$ cat src/rtl/grn_floyd_ctrl.sv
// grn_floyd_ctrl: sweeps every initial state of an N_NODES Boolean network,
// runs Floyd tortoise/hare detection on a bank of dual-copy nodes and reports
// {init, meet, period, timeout} per state over a valid/ready handshake.
// Optional macro GRN_TIMEOUT_EN bounds each search phase by MAX_STEPS.
module grn_floyd_ctrl #(
    parameter int N_NODES   = 8,
    parameter int CNT_W     = 16,
    parameter int MAX_STEPS = 1024
) (
    input  logic               clk,
    input  logic               rst_n,
    input  logic               start,
    output logic               busy,
    output logic               reset_nos,
    output logic [N_NODES-1:0] init_state,
    output logic               start_s0,
    output logic               start_s1,
    input  logic [N_NODES-1:0] s0_vec,
    input  logic [N_NODES-1:0] s1_vec,
    output logic               res_valid,
    input  logic               res_ready,
    output logic [N_NODES-1:0] res_init,
    output logic [CNT_W-1:0]   res_meet,
    output logic [CNT_W-1:0]   res_period,
    output logic               res_timeout,
    output logic               done
);
    typedef enum logic [2:0] {
        IDLE, LOAD, STEP, CHECK, PSTEP, PCHECK, REPORT, DONE
    } state_e;

    state_e             state_q;
    logic [N_NODES-1:0] cur_init_q;
    logic [CNT_W-1:0]   hstep_q, hstep_d;
    logic [CNT_W-1:0]   period_q, period_d;
    logic [CNT_W-1:0]   meet_q, res_period_q;
    logic               busy_q, reset_nos_q, start_s0_q, start_s1_q;
    logic               res_valid_q, done_q;
    logic               match;

    assign match = (s0_vec == s1_vec);

`ifdef GRN_TIMEOUT_EN
    localparam logic [CNT_W-1:0] MAX_C  = CNT_W'(MAX_STEPS);
    localparam logic [CNT_W-1:0] MAX2_C = CNT_W'(2 * MAX_STEPS);
    logic timeout_q;
    // The search limit always ends a phase before the counters could wrap.
    assign hstep_d     = hstep_q + CNT_W'(1);
    assign period_d    = period_q + CNT_W'(1);
    assign res_timeout = timeout_q;
`else
    // Unbounded search: counters stick at all-ones rather than wrapping.
    assign hstep_d     = (&hstep_q) ? hstep_q : hstep_q + CNT_W'(1);
    assign period_d    = (&period_q) ? period_q : period_q + CNT_W'(1);
    assign res_timeout = 1'b0;
`endif

    assign busy       = busy_q;
    assign reset_nos  = reset_nos_q;
    assign init_state = cur_init_q;
    assign start_s0   = start_s0_q;
    assign start_s1   = start_s1_q;
    assign res_valid  = res_valid_q;
    assign res_init   = cur_init_q;
    assign res_meet   = meet_q;
    assign res_period = res_period_q;
    assign done       = done_q;

    // Sequencer; every strobe is registered on the transition into its state.
    always_ff @(posedge clk or negedge rst_n) begin
        if (!rst_n) begin
            state_q      <= IDLE;
            cur_init_q   <= '0;
            hstep_q      <= '0;
            period_q     <= '0;
            meet_q       <= '0;
            res_period_q <= '0;
            busy_q       <= 1'b0;
            reset_nos_q  <= 1'b0;
            start_s0_q   <= 1'b0;
            start_s1_q   <= 1'b0;
            res_valid_q  <= 1'b0;
            done_q       <= 1'b0;
`ifdef GRN_TIMEOUT_EN
            timeout_q    <= 1'b0;
`endif
        end else begin
            reset_nos_q <= 1'b0;
            start_s0_q  <= 1'b0;
            start_s1_q  <= 1'b0;
            done_q      <= 1'b0;
            case (state_q)
                IDLE: begin
                    if (start) begin
                        cur_init_q  <= '0;
                        busy_q      <= 1'b1;
                        reset_nos_q <= 1'b1;
                        state_q     <= LOAD;
                    end
                end
                LOAD: begin
                    hstep_q    <= '0;
                    period_q   <= '0;
`ifdef GRN_TIMEOUT_EN
                    timeout_q  <= 1'b0;
`endif
                    start_s0_q <= 1'b1;
                    start_s1_q <= 1'b1;
                    state_q    <= STEP;
                end
                STEP: begin
                    hstep_q <= hstep_d;
                    state_q <= CHECK;
                end
                CHECK: begin
                    // Only an even hare count means the tortoise just moved.
                    if (hstep_q[0]) begin
                        start_s0_q <= 1'b1;
                        start_s1_q <= 1'b1;
                        state_q    <= STEP;
                    end else if (match) begin
                        meet_q     <= hstep_q >> 1;
                        start_s1_q <= 1'b1;
                        state_q    <= PSTEP;
                    end
`ifdef GRN_TIMEOUT_EN
                    else if ((hstep_q >> 1) == MAX_C) begin
                        timeout_q    <= 1'b1;
                        res_period_q <= '0;
                        meet_q       <= MAX_C;
                        res_valid_q  <= 1'b1;
                        state_q      <= REPORT;
                    end
`endif
                    else begin
                        start_s0_q <= 1'b1;
                        start_s1_q <= 1'b1;
                        state_q    <= STEP;
                    end
                end
                PSTEP: begin
                    period_q <= period_d;
                    state_q  <= PCHECK;
                end
                PCHECK: begin
                    // Tortoise is frozen on the cycle; hare walks it once.
                    if (match) begin
                        res_period_q <= period_q;
                        res_valid_q  <= 1'b1;
                        state_q      <= REPORT;
                    end
`ifdef GRN_TIMEOUT_EN
                    else if (period_q == MAX2_C) begin
                        timeout_q    <= 1'b1;
                        res_period_q <= '0;
                        res_valid_q  <= 1'b1;
                        state_q      <= REPORT;
                    end
`endif
                    else begin
                        start_s1_q <= 1'b1;
                        state_q    <= PSTEP;
                    end
                end
                REPORT: begin
                    if (res_ready) begin
                        res_valid_q <= 1'b0;
                        if (&cur_init_q) begin
                            done_q  <= 1'b1;
                            state_q <= DONE;
                        end else begin
                            cur_init_q  <= cur_init_q + 1'b1;
                            reset_nos_q <= 1'b1;
                            state_q     <= LOAD;
                        end
                    end
                end
                DONE: begin
                    busy_q  <= 1'b0;
                    state_q <= IDLE;
                end
                default: state_q <= IDLE;
            endcase
        end
    end
endmodule
$ cat config.mk
export PLATFORM = ihp-sg13g2
export DESIGN_NAME = grn_floyd_ctrl
export DESIGN_NICKNAME = d
export VERILOG_FILES = /design/src/rtl/grn_floyd_ctrl.sv
export SDC_FILE = /design/constraint.sdc
export NUM_CORES = 1
export LEC_CHECK = 0
export BUFFER_PORTS_ARGS = -buffer_cell sg13g2_buf_1
export CORE_UTILIZATION = 40
export CTS_CLUSTER_DIAMETER = 40
export DETAILED_ROUTE_END_ITERATION = 16
export SYNTH_ARGS = -nofsm -noshare
export SYNTH_HDL_FRONTEND = slang
export SYNTH_SLANG_ARGS = --single-unit
$ cat constraint.sdc
create_clock -name clk -period 1.7 [get_ports clk]
set_input_delay 0.34 -clock clk [delete_from_list [all_inputs] [get_ports clk]]
set_output_delay 0.34 -clock clk [all_outputs]
set_load 0.01 [all_outputs]
## Word level (Yosys, flattened, before mapping)

Cells that the tools add are included.

| cells by class | value |
|---|---|
| bitwise logic cells | 1 |
| equal/unequal tests | 14 |
| muxes and demuxes | 31 |
| reductions and logical operators | 18 |
| $add $sub $neg | 3 |

Operator list:

| kind | count |
|---|---|
| one-hot mux 16 bit (2 select lines) | 2 |
| adder 16 x 1 -> 16 bit, second input constant | 2 |
| 2-to-1 mux 16 bit | 2 |
| AND reduction 16 bit | 2 |
| 2-to-1 mux 8 bit | 3 |
| one-hot mux 3 bit (8 select lines) | 1 |
| one-hot mux 8 bit (2 select lines) | 1 |
| 2-to-1 mux 3 bit | 5 |
| equality test 3 bit, second input constant | 4 |
| inequality test 2 bit, second input constant | 6 |
| 2-to-1 mux 1 bit | 11 |
| one-hot mux 1 bit (2 select lines) | 5 |
| AND reduction 2 bit | 5 |
| nonzero test 2 bit | 5 |
| adder 8 x 1 -> 8 bit, second input constant | 1 |
| equality test 8 bit | 1 |
| AND reduction 8 bit | 1 |
| equality test 3 x 2 -> 1 bit, second input constant | 2 |
| AND reduction 3 bit | 2 |
| AND reduction 4 bit | 1 |
| equality test 3 x 1 -> 1 bit, second input constant | 1 |
| logical NOT 3 bit | 1 |
| 2-to-1 mux 2 bit | 1 |
| OR reduction 2 bit | 1 |
| NOT 1 bit | 1 |

| word-level totals | value |
|---|---|
| bits in registers | 80 |

## Longest topological paths before layout

Gate-level depths: netlist of the first run.

| logic depth | value |
|---|---|
| depth after elaboration | 4 |
| gate-level depth with buffers | 7 |
| depth with buffers taken out | 5 |

## Worst setup path after synthesis of the first run

No wires, ideal clock.

| timing | value |
|---|---|
| path type | in2reg |
| start point | input s0_vec[5] |
| end point | register res_period_q[7], in the netlist res_period[7] |
| cell stages on the path | 5 |
| library setup time | 122 ps |
| required time | 1578 ps |
| slack | 225 ps |
| data arrival time | 1353 ps |
| cell sequence | xnor2_1 nand4_1 nor4_2 buf_8 mux2_1 |

| on the way | value |
|---|---|
| word-level cells in the longest chain between the ends | 2 |

Ends and longest elaborated chain:

| what | line | RTL |
|---|---|---|
| start: declaration | 18 | `input logic [N_NODES-1:0] s0_vec,` |
| equality test 8 bit | 41 | `assign match = (s0_vec == s1_vec);` |
| AND reduction 2 bit (no line) | -- |  |
| end signal: assignment | 148 | `res_period_q <= period_q;` |
| end: declaration | 36 | `logic [CNT_W-1:0] meet_q, res_period_q;` |

Every way passes these cells.
A chain may end at the register's enable or synchronous reset.

## Final worst setup path of the first run

| timing | value |
|---|---|
| start point | register hstep_q[3] |
| end point | register hstep_q[14] |

| on the way | value |
|---|---|
| word-level cells in the longest chain between the ends | 3 |

Ends and longest elaborated chain:

| what | line | RTL |
|---|---|---|
| start: declaration | 34 | `logic [CNT_W-1:0] hstep_q, hstep_d;` |
| start signal: assignment | 112 | `hstep_q <= hstep_d;` |
| adder 16 x 1 -> 16 bit or AND reduction 16 bit (tied branches) | 53 | `assign hstep_d = (&hstep_q) ? hstep_q : hstep_q + CNT_W'(1);` |
| 2-to-1 mux 16 bit or inequality test 2 bit (tied branches) | -- |  |
| one-hot mux 16 bit (2 select lines) or AND reduction 2 bit (tied branches) | -- |  |

Several ways; a longest one is shown, not always the timed one. The select of a mux whose other input is x is not followed.

==> results of run 1 <==
==> worst min-delay path: cells and delay by family <==
family	cells	cell delay, ns
buffers and inverters	2	0.12
AOI/OAI and AO/OA	1	0.07
==> cells by family (layout without fill, tap and decap cells) <==
group / after synthesis / count (layout) / share of synthesized area [%]
simple gates: 133 / 133 / 16.70
mux: 36 / 36 / 9.201
flops: 80 / 80 / 54.15
other cells: 1 / 2 / 0.1003
buf+inv: 46 / 150 / 4.387
compound gates: 95 / 95 / 13.06
xor+xnor: 12 / 12 / 2.407
==> routing by layer <==
layer	global-route usage [%]	up-vias	routed length [um]
Metal2	16.54	1393	7187
Metal4	0	0	353
Metal5	0	-	0
Metal1	-	1688	-
Metal3	9.636	77	5297
==> registers in the layout, summed over array words and instances, names as in the netlist <==
signal and flops:
res_valid 1, period_q 16, res_period 16, start_s1 1, state_q 3, done 1
init_state 8, reset_nos 1, hstep_q 16, start_s0 1, res_meet 15, busy 1
==> cell type report <==
class                   instances  area (um2)  area share (%)
tie cells                       2       14.52          0.1755
inverters                      24       130.6           1.579
multi-input cells             276        2994           36.19
flip-flops and latches         80        3919           47.38
clock buffers                  17       391.9           4.738
repair buffers                109       821.9           9.936
==> power groups by stage <==
stage	logic, uW	clock network [uW]	registers, uW
floorplan	466	0	2880
CTS	745	1200	2870
finish	741	1170	2870
detailed placement	741	0	2890
global route	840	1280	2890
global placement	739	0	2890
==> cell usage in the layout, fill, tap and decap left out, drive strengths merged <==
| cell | synthesis | routed |
|---|---|---|
| a21o | 14 | 14 |
| a21oi | 34 | 34 |
| a221oi | 4 | 4 |
| a22oi | 6 | 6 |
| and2 | 7 | 7 |
| and3 | 2 | 2 |
| and4 | 3 | 3 |
| buf | 22 | 126 |
| dfrbpq | 80 | 80 |
| inv | 24 | 24 |
| mux2 | 36 | 36 |
| nand2 | 31 | 31 |
| nand2b | 9 | 9 |
| nand3 | 17 | 17 |
| nand3b | 3 | 3 |
| nand4 | 11 | 11 |
| nor2 | 30 | 30 |
| nor2b | 2 | 2 |
| nor3 | 7 | 7 |
| nor4 | 5 | 5 |
| o21ai | 37 | 37 |
| or2 | 2 | 2 |
| or3 | 1 | 1 |
| or4 | 3 | 3 |
| tielo | 1 | 2 |
| xnor2 | 9 | 9 |
| xor2 | 3 | 3 |
==> stage by stage <==
stage	instances	utilization, %	power (uW)	setup WS (ns)	cell area, um2
6_report	508	46.69	4781	0.2643	8272
5_1_grt	508	46.69	5004	0.1236	8272
4_1_cts	508	46.69	4817	0.2455	8272
3_5_place_dp	491	44.48	3635	0.1181	7880
3_3_place_gp	491	44.48	3629	0.1738	7880
2_1_floorplan	404	-	3343	0.2246	7245
==> worst max path at each step <==
stage | startpoint | end | cells past startpoint
final | hstep_q[3] | hstep_q[14] | 5
after floorplan | s0_vec[5] | res_period[7] | 5
after global placement | s0_vec[7] | res_period[11] | 6
after detailed placement | s0_vec[5] | res_period[13] | 6
after global routing | hstep_q[2] | hstep_q[14] | 5
after CTS | hstep_q[2] | hstep_q[14] | 5
==> out/qor.yml, run 1 <==
synth:
  synthTopCellsByCount: "dfrbpq_1, o21ai_1, a21oi_1, nand2_1, nor2_1"
  avgSynthCellArea_um2: 17.96
  synth.top_cell.area_share_pct: 54.15
  synth_seq_cells: 80
  post-synth-top-area-cell: "dfrbpq_1"
  synth.most_common_cell: "dfrbpq_1"
  yosysSeqAreaShare_pct: 54.15
  syn-instance-count: 403
  yosysWarningCount: 1
  ys.flop_type: "dfrbpq_1"
  synth.cell_area_um2: 7238
  synthTopCellsByArea: "dfrbpq_1, mux2_1, o21ai_1"
  synthDistinctLibCells: 33
cts:
  insertion_delay_ns: 0.33
  cts_resized: 0
  cts.hold.buffers_added: 0
  cts_tree: "done"
  numCtsBuffers: 17
  path_clk_slew_ns: 0.03
  cts_root_buf: "buf_4"
  clock_sinks: 80
  cts_setup_buffers: 0
  htreeDepth: 4
  clk_path_buf_depth: 2
power_and_ir_drop:
  switching_share_pct: 21.91
  power.density_nw_per_um2: 578.0
  p_comb_share_pct: 15.5
  p_switching_uw: 1047
  clkPwrFrac_pct: 24.6
  leakage_uw: 0.6330
  peakVddDrop_uv: 9103
  p_int_uw: 3733
  p_seq_share_pct: 59.9
timing:
  layout_min_cycle_time_ns: 1.436
  worst_pin_slew_ns: 0.3623
  rsz0062_at_grt: "false"
  fanout_violations: 1
  hold_viol_final: 0
  final-setup-viol-count: 0
  hold_ws_ns: 0.2394
  finClkSkew_ns: 0.004504
  period_share_pct: 84.46
  fmax_ghz: 0.6965
  relSlewSlack_pct: 85.55
  drv_slew: 0
  tns_ns: 0
critical_path:
  worstSetupEndpointType: "register"
  reg2regPathDepth: 5
  arrival_ns: 1.62
  cpMaxStageDelayCell: "a21oi_1"
  r2r_slack_ns: 0.26
  critPathMaxFanout: 7
  path_class: "reg2reg"
  reg2reg_from: "hstep_q[3]"
  max_stage_delay_ns: 0.31
  cp-start-kind: "register"
  critPathRequiredTime_ns: 1.89
  r2r-end: "hstep_q[14]"
  crit_buf_inv: 1
  cp_cell_sequence: "nand4_1 > buf_1 > nor3_1 > a21oi_1 > o21ai_1"
  critical-path-top-delay-family: "compound AO/OA/AOI/OAI gates"
floorplan:
  fp-row-count: 35
  chipHeight_um: 169.5
  dieArea_um2: 28740
  coreArea_um2: 17720
  pin_count: 75
  initial_core_util_pct: 40.85
  nWellTaps: 0
  die_x_um: 169.5
layout:
  areaGrowthSynthToFinish_pct: 14.29
  layout-drive-gt1-share_pct: 7.480
  fill_cells: 1030
  diodes: 0
  final_net_count: 530
flow_run:
  cap_violations: 0
min_path:
  hold_path_end: "state_q[0]"
  holdPathStages: 3
  hp-start: "start"
  min_path_type: "in2reg"
placed_design:
  routabilityCongestion: 0.4762
  io_buffer_count: 72
  dp.final_hpwl_um: 10160
outcome:
  outcome: "complete, but fails checks"
  violations: "max-fanout violations"
global_route:
  grtUsageTotal_pct: 6.350
  gr-total-overflow: 0
  grt_pass1_vias: 3272
  antenna_found_initial: 0
  grt_max_degree: 17
  grt_pass1_wl_um: 20810
drt:
  dr.pass1.iters: 4
  drt_iter0_drc: 194
  routed_via_density: 6.217
  wl_per_cell_um: 25.27
  wl_um: 12840
  antenna_left: 0
  drc: 0
  via_count: 3158
No activity file was read; power rests on OpenSTA's default activity.
==> run 2, diff against run 1 <==
Settings changed: ABC_AREA from default to 1.
Clock period 1.7 ns to 1.25 ns, I/O delays scaled along.
==> run 2 against run 1 <==
The run ends with max-fanout violations, negative setup slack unresolved. Maximum frequency fell by 0.26%. Total power rose by 36%. Utilization rose by 6.1 points. Largest power group unchanged. Highest routed layer is now Metal5.
==> out/qor.yml, run 2 <==
drt:
  drt_iter0_drc: 182  # was 194
  drc: 0  # unchanged
  metal4WireLength_um: 193  # was 353 um
  via_count: 3450  # was 3158
  metal3_length_um: 5893  # was 5297 um
  wl_per_cell_um: 20.65  # was 25.27 um
  metal2_length_um: 7311  # was 7187 um
  dr.pass1.iters: 4  # unchanged
  routed_via_density: 5.316  # was 6.217
  wl_um: 13400  # was 12840 um
  antenna_left: 0  # unchanged
critical_path:
  critical-path-top-delay-family: "simple AND/OR/NAND/NOR gates"  # was compound AO/OA/AOI/OAI gates
  max_stage_delay_ns: 0.19  # was 0.31 ns
  cp-start-kind: "register"  # unchanged
  cpMaxStageDelayCell: "dfrbpq_2"  # was a21oi_1
  arrival_ns: 1.65  # was 1.62 ns
  crit_top_cell: "nor3_2"
  worstSetupEndpointType: "register"  # unchanged
  path_class: "reg2reg"  # unchanged
  critPathMaxFanout: 8  # was 7
  cp_cell_sequence: "nand2_2 > nor3_2 > nand4_1 > nor3_2 > nand4_1 > nor3_2 > nand3_1 > nand2_2 > buf_8 > nand3_1 > nand2_1"  # was nand4_1 > buf_1 > nor3_1 > a21oi_1 > o21ai_1
  crit_buf_inv: 1  # unchanged
  critPathRequiredTime_ns: 1.46  # was 1.89 ns
placed_design:
  dp.final_hpwl_um: 10200  # was 10160 um
  routabilityCongestion: 0.5520  # was 0.4762
  placedCellCount: 587  # was 491
  io_buffer_count: 72  # unchanged
layout:
  areaGrowthSynthToFinish_pct: 27.99  # was 14.29%
  fin_util_pct: 52.77  # was 46.69%
  final_cell_mix: "buf_1, nand2_1, dfrbpq_1, nand3_1, inv_1"  # was buf_1, dfrbpq_1, o21ai_1, a21oi_1, nand2_1
  stdcell_count: 649  # was 508
  layout_commonest_cell: "buf_1"  # unchanged
  layout-drive-gt1-share_pct: 12.63  # was 7.480%
  diodes: 0  # unchanged
  final_net_count: 656  # was 530
floorplan:
  dieArea_um2: 27890  # was 28740 um2
  coreArea_um2: 16900  # was 17720 um2
  pin_count: 75  # unchanged
  die_x_um: 167.0  # was 169.5 um
  fp-row-count: 34  # was 35
  initial_core_util_pct: 41.23  # was 40.85%
  nWellTaps: 0  # unchanged
  chipHeight_um: 167.0  # was 169.5 um
synth:
  synth.most_common_cell: "nand2_1"  # was dfrbpq_1
  synth.top_cell.area_share_pct: 56.24  # was 54.15%
  ys.flop_type: "dfrbpq_1"  # unchanged
  synthDistinctLibCells: 25  # was 33
  synthTopCellsByCount: "nand2_1, dfrbpq_1, inv_1, nand3_1, o21ai_1"  # was dfrbpq_1, o21ai_1, a21oi_1, nand2_1, nor2_1
  syn-instance-count: 449  # was 403
  avgSynthCellArea_um2: 15.52  # was 17.96 um2
  post-synth-top-area-cell: "dfrbpq_1"  # unchanged
  yosysWarningCount: 1  # unchanged
  synthTopCellsByArea: "dfrbpq_1, nand2_1, nand3_1"  # was dfrbpq_1, mux2_1, o21ai_1
  synth.cell_area_um2: 6969  # was 7238 um2
  synth_seq_cells: 80  # unchanged
  yosysSeqAreaShare_pct: 56.24  # was 54.15%
timing:
  fmax_ghz: 0.6947  # was 0.6965 GHz
  drv_slew: 0  # unchanged
  final-setup-viol-count: 38  # was 0
  relSlewSlack_pct: 91.02  # was 85.55%
  fin_ws_ns: -0.1895  # was 0.2643 ns
  hold_viol_final: 0  # unchanged
  layout_min_cycle_time_ns: 1.440  # was 1.436 ns
  fanout_violations: 1  # unchanged
  period_share_pct: 115.2  # was 84.46%
  finClkSkew_ns: 0.004662  # was 0.004504 ns
  rsz0062_at_grt: "true"  # was false
  worst_pin_slew_ns: 0.2252  # was 0.3623 ns
  tns_ns: -5.448  # was 0 ns
cts:
  path_clk_slew_ns: 0.04  # was 0.03 ns
  clk_path_buf_depth: 2  # unchanged
  cts_tree: "done"  # unchanged
  cts_root_buf: "buf_4"  # unchanged
  numCtsBuffers: 17  # unchanged
  htreeDepth: 4  # unchanged
  cts.hold.buffers_added: 0  # unchanged
  insertion_delay_ns: 0.34  # was 0.33 ns
  clock_sinks: 80  # unchanged
global_route:
  gr-total-overflow: 0  # unchanged
  antenna_found_initial: 0  # unchanged
  grtUsageTotal_pct: 6.744  # was 6.350%
  grt_pass1_vias: 3550  # was 3272
  grt_pass1_wl_um: 21870  # was 20810 um
  grt_max_degree: 17  # unchanged
outcome:
  outcome: "complete, but fails checks"  # unchanged
  violations: "max-fanout violations, negative setup slack"  # was max-fanout violations
power_and_ir_drop:
  leakage_uw: 0.5431  # was 0.6330 uW
  peakVddDrop_uv: 11100  # was 9103 uV
  power_uw: 6511  # was 4781 uW
  power.density_nw_per_um2: 730.0  # was 578.0 nW/um2
min_path:
  min_path_type: "in2reg"  # unchanged
flow_run:
  cap_violations: 0  # unchanged
==> run 2: cell count changes after synthesis, moves of 8 or more <==
| cell | change |
|---|---|
| a21o_1 | -12 |
| a21oi_1 | -22 |
| inv_1 | +37 |
| mux2_1 | -26 |
| nand2_1 | +77 |
| nand3_1 | +40 |
| nor2_1 | -8 |
| xnor2_1 | -9 |
==> run 2: worst reg2reg max path, stage delays in order (launching register included) <==
cell and delay [ns]:
dfrbpq_2 0.19, nand2_2 0.06, nor3_2 0.10, nand4_1 0.17, nor3_2 0.11, nand4_1 0.19
nor3_2 0.11, nand3_1 0.11, nand2_2 0.08, buf_8 0.09, nand3_1 0.07, nand2_1 0.05
==> run 2: cell families (layout without fill, tap and decap cells) <==
group	Yosys count	count (layout)	synth area share, %
other	1	2	0.1041
flip-flops	80	80	56.24
multiplexers	3	3	0.7811
AND/OR/NAND/NOR	217	217	25.98
buffers and inverters	87	286	8.149
XOR/XNOR	8	8	1.666
AO/OA/AOI/OAI	53	53	7.080
==> run 2: metal layers <==
| layer | vias up | track usage [%] | part of all wire (%) |
|---|---|---|---|
| Metal1 | 1905 | - | - |
| Metal4 | 2 | 0.03272 | 1.4 |
| Metal5 | - | 0 | 0.037 |
| Metal3 | 43 | 10.65 | 44 |
| Metal2 | 1500 | 17.05 | 55 |
==> run 2: layout make-up <==
class	count	area [um2]
clock buffers	32	500.8
inverters	62	357.4
fillers	973	7983
multi-input cells	281	2535
repair buffers	192	1575
tie cells	2	14.52
flip-flops and latches	80	3937
==> run 2: path summary, 6_finish.rpt <==
kind / startpoint / cells after the start / to / slack (ns)
setup / recovery: hstep_q[1] / 11 / hstep_q[6] / -0.19
hold / removal: res_ready / 3 / done / 0.13
setup reg to reg: hstep_q[1] / 11 / hstep_q[6] / -0.19
hold reg to reg: res_meet[3] / 2 / res_meet[3] / 0.29
max in group asynchronous: rst_n / 3 / hstep_q[8] / 0.66
min in group asynchronous: rst_n / 2 / res_valid / 0.22
==> run 2: where the power goes <==
group	switching, uW	total [uW]	internal, uW
registers	65.6	3780	3710
logic	560	932	372
clock network	700	1800	1100
total	1330	6510	5190
==> run 2: through the flow <==
step	hold slack (ns)	setup slack [ns]	cell area, um2
after floorplan	0.2689	-0.2300	7024
after global placement	0.2765	-0.2112	8098
after detailed placement	0.2794	-0.2048	8098
after CTS	0.1228	-0.1525	8807
after global routing	0.1069	-0.3721	8920
final	0.1328	-0.1895	8920
==> run 2: what timing repair did <==
item                       4_1_cts  5_1_grt
setup buffers                   23       10
setup endpoints to repair       40       50
resized for setup               13       10
cloned                           0        0
pin swaps                        7       10
==> run 3, diff against run 2 <==
Settings changed: ABC_AREA 1 to default, CORE_UTILIZATION 40 to 45, PLACE_DENSITY from default to 0.7.
==> run 3 against run 2 <==
The flow finishes with violations (max-fanout violations). Wire length up 4.4%. Via count decreased by 0.23%. Clock skew is 0.0024 ns higher. Setup slack improved by 0.24 ns. Cell count down 13%. Register-to-register slack improved by 0.24 ns. Clock-buffer cell count decreased by 15. Sequential share of layout area is 0.19 points higher. Utilization rose by 3.4 points. Global-route usage grew 0.75 points. Critical path type unchanged.
==> out/qor.yml, run 3 (synthesized netlist as in run 1, its figures left out) <==
global_route:
  gr-total-overflow: 0  # unchanged
  antenna_found_initial: 0  # unchanged
  grtUsageTotal_pct: 7.490  # was 6.744%
  grt_pass1_wl_um: 22630  # was 21870 um
  grt_max_degree: 17  # unchanged
  grt_pass1_vias: 3506  # was 3550
critical_path:
  arrival_ns: 1.42  # was 1.65 ns
  critPathRequiredTime_ns: 1.46  # about the same
  cp_cell_sequence: "nand4_1 > buf_2 > nor4_2 > nand3_1 > o21ai_1 > buf_4 > a21o_1"  # was nand2_2 > nor3_2 > nand4_1 > nor3_2 > nand4_1 > nor3_2 > nand3_1 > nand2_2 > buf_8 > nand3_1 > nand2_1
  cpMaxStageDelayCell: "dfrbpq_1"  # was dfrbpq_2
  max_stage_delay_ns: 0.19  # about the same
  cp-start-kind: "register"  # unchanged
  critPathMaxFanout: 7  # was 8
  crit_buf_inv: 2  # was 1
  critical-path-top-delay-family: "simple AND/OR/NAND/NOR gates"  # unchanged
  worstSetupEndpointType: "register"  # unchanged
  path_class: "reg2reg"  # unchanged
floorplan:
  chipHeight_um: 161.8  # was 167.0 um
  coreArea_um2: 15750  # was 16900 um2
  pin_count: 75  # unchanged
  nWellTaps: 0  # unchanged
  die_x_um: 161.8  # was 167.0 um
  fp-row-count: 33  # was 34
  dieArea_um2: 26190  # was 27890 um2
  initial_core_util_pct: 45.96  # was 41.23%
timing:
  fanout_violations: 1  # unchanged
  rsz0062_at_grt: "true"  # unchanged
  layout_min_cycle_time_ns: 1.204  # was 1.440 ns
  fmax_ghz: 0.8307  # was 0.6947 GHz
  tns_ns: 0  # was -5.448 ns
  fin_ws_ns: 0.04623  # was -0.1895 ns
  final-setup-viol-count: 0  # was 38
  finClkSkew_ns: 0.007087  # was 0.004662 ns
  worst_pin_slew_ns: 0.2122  # was 0.2252 ns
  relSlewSlack_pct: 91.54  # was 91.02%
  period_share_pct: 96.30  # was 115.2%
  hold_viol_final: 0  # unchanged
  drv_slew: 0  # unchanged
cts:
  insertion_delay_ns: 0.34  # about the same
  cts_tree: "done"  # unchanged
  path_clk_slew_ns: 0.03  # was 0.04 ns
  clock_sinks: 80  # unchanged
  numCtsBuffers: 17  # unchanged
  clk_path_buf_depth: 2  # unchanged
  cts_root_buf: "buf_4"  # unchanged
  htreeDepth: 4  # unchanged
drt:
  via_count: 3442  # was 3450
  metal3_length_um: 5543  # was 5893 um
  dr.pass1.iters: 5  # was 4
  drt_iter0_drc: 180  # was 182
  drc: 0  # unchanged
  antenna_left: 0  # unchanged
  metal2_length_um: 8066  # was 7311 um
  wl_per_cell_um: 24.80  # was 20.65 um
  routed_via_density: 6.103  # was 5.316
  metal4WireLength_um: 378  # was 193 um
  wl_um: 13990  # was 13400 um
  top_layer: "Metal4"  # was Metal5
placed_design:
  pre_cts_ws_ns: -0.1326  # was -0.2048 ns
  dp.final_hpwl_um: 11020  # was 10200 um
  io_buffer_count: 72  # unchanged
  dpl-instance-area_um2: 8366  # was 8098 um2
  routabilityCongestion: 0.4734  # was 0.5520
layout:
  fin_util_pct: 56.17  # was 52.77%
  layout_commonest_cell: "buf_1"  # unchanged
  final_net_count: 586  # was 656
  postLayoutCellArea_um2: 8845  # was 8920 um2
  multi_input_area_um2: 3012  # was 2535 um2
  layout-drive-gt1-share_pct: 9.752  # was 12.63%
  final_cell_mix: "buf_1, dfrbpq_1, o21ai_1, a21oi_1, nand2_1"  # was buf_1, nand2_1, dfrbpq_1, nand3_1, inv_1
  areaGrowthSynthToFinish_pct: 22.21  # was 27.99%
  diodes: 0  # unchanged
  fill_cells: 879  # was 973
  regArea_um2: 3921  # was 3937 um2
power_and_ir_drop:
  p_switching_uw: 1491  # was 1325 uW
  p_comb_share_pct: 18.9  # was 14.3%
  clkPwrFrac_pct: 23.9  # was 27.6%
  p_seq_share_pct: 57.1  # was 58.1%
  peakVddDrop_uv: 10370  # was 11100 uV
  power.density_nw_per_um2: 761.7  # was 730.0 nW/um2
  switching_share_pct: 22.14  # was 20.35%
  leakage_uw: 0.4760  # was 0.5431 uW
  p_int_uw: 5245  # was 5186 uW
outcome:
  violations: "max-fanout violations"  # was max-fanout violations, negative setup slack
  outcome: "complete, but fails checks"  # unchanged
min_path:
  min_path_type: "in2reg"  # unchanged
flow_run:
  cap_violations: 0  # unchanged
run 3: per-stage QoR:
stage	hold WS [ns]	instances	total power (uW)
after global placement	0.3013	540	5090
after global routing	0.1481	564	7044
final	0.1508	564	6737
after floorplan	0.2786	404	4547
after detailed placement	0.3021	540	5128
after CTS	0.1309	557	6750
run 3: metal layers:
metal | GRT usage (%) | vias to the layer above
Metal1 | - | 1801
Metal2 | 20.56 | 1563
Metal3 | 10.51 | 78
Metal4 | 0.1042 | 0
Metal5 | 0 | -
run 3: path summary, 6_finish.rpt:
kind,startpoint,endpoint,slack [ns],cells after the start
worst min register to register,hstep_q[15],hstep_q[15],0.31,2
min in group asynchronous,rst_n,hstep_q[13],0.30,2
max in group asynchronous,rst_n,res_meet[4],0.65,3
worst min-delay path,start,state_q[0],0.15,3
worst max-delay path,hstep_q[3],hstep_q[3],0.05,7
worst max register to register,hstep_q[3],hstep_q[3],0.05,7
run 3: worst reg2reg max path, delay by kind of cell (launching register included):
kind                   cells  stage delay (ns)
and+or+nand+nor            3             0.40
buffers and inverters      2             0.25
AOI/OAI and AO/OA          2             0.25
DFF                        1             0.19
run 3: area by class of cell:
cell class	count	area share [%]
timing repair buffer	165	15.55
tie	2	0.1641
clock buffer	17	4.431
inverter	24	1.477
multi-input combinational	276	34.05
sequential	80	44.33
run 3: repair_timing:
item	4_1_cts	5_1_grt
endpoints found under the setup margin	0	30
hold buffers	0	0
setup buffers	0	7
gates resized for setup	0	8
run 3: power groups by stage:
stage | clock network [uW] | registers [uW] | logic, uW
2_1_floorplan | 0 | 3910 | 633
3_3_place_gp | 0 | 3880 | 1210
3_5_place_dp | 0 | 3890 | 1240
4_1_cts | 1650 | 3850 | 1250
5_1_grt | 1740 | 3870 | 1430
6_report | 1610 | 3850 | 1270
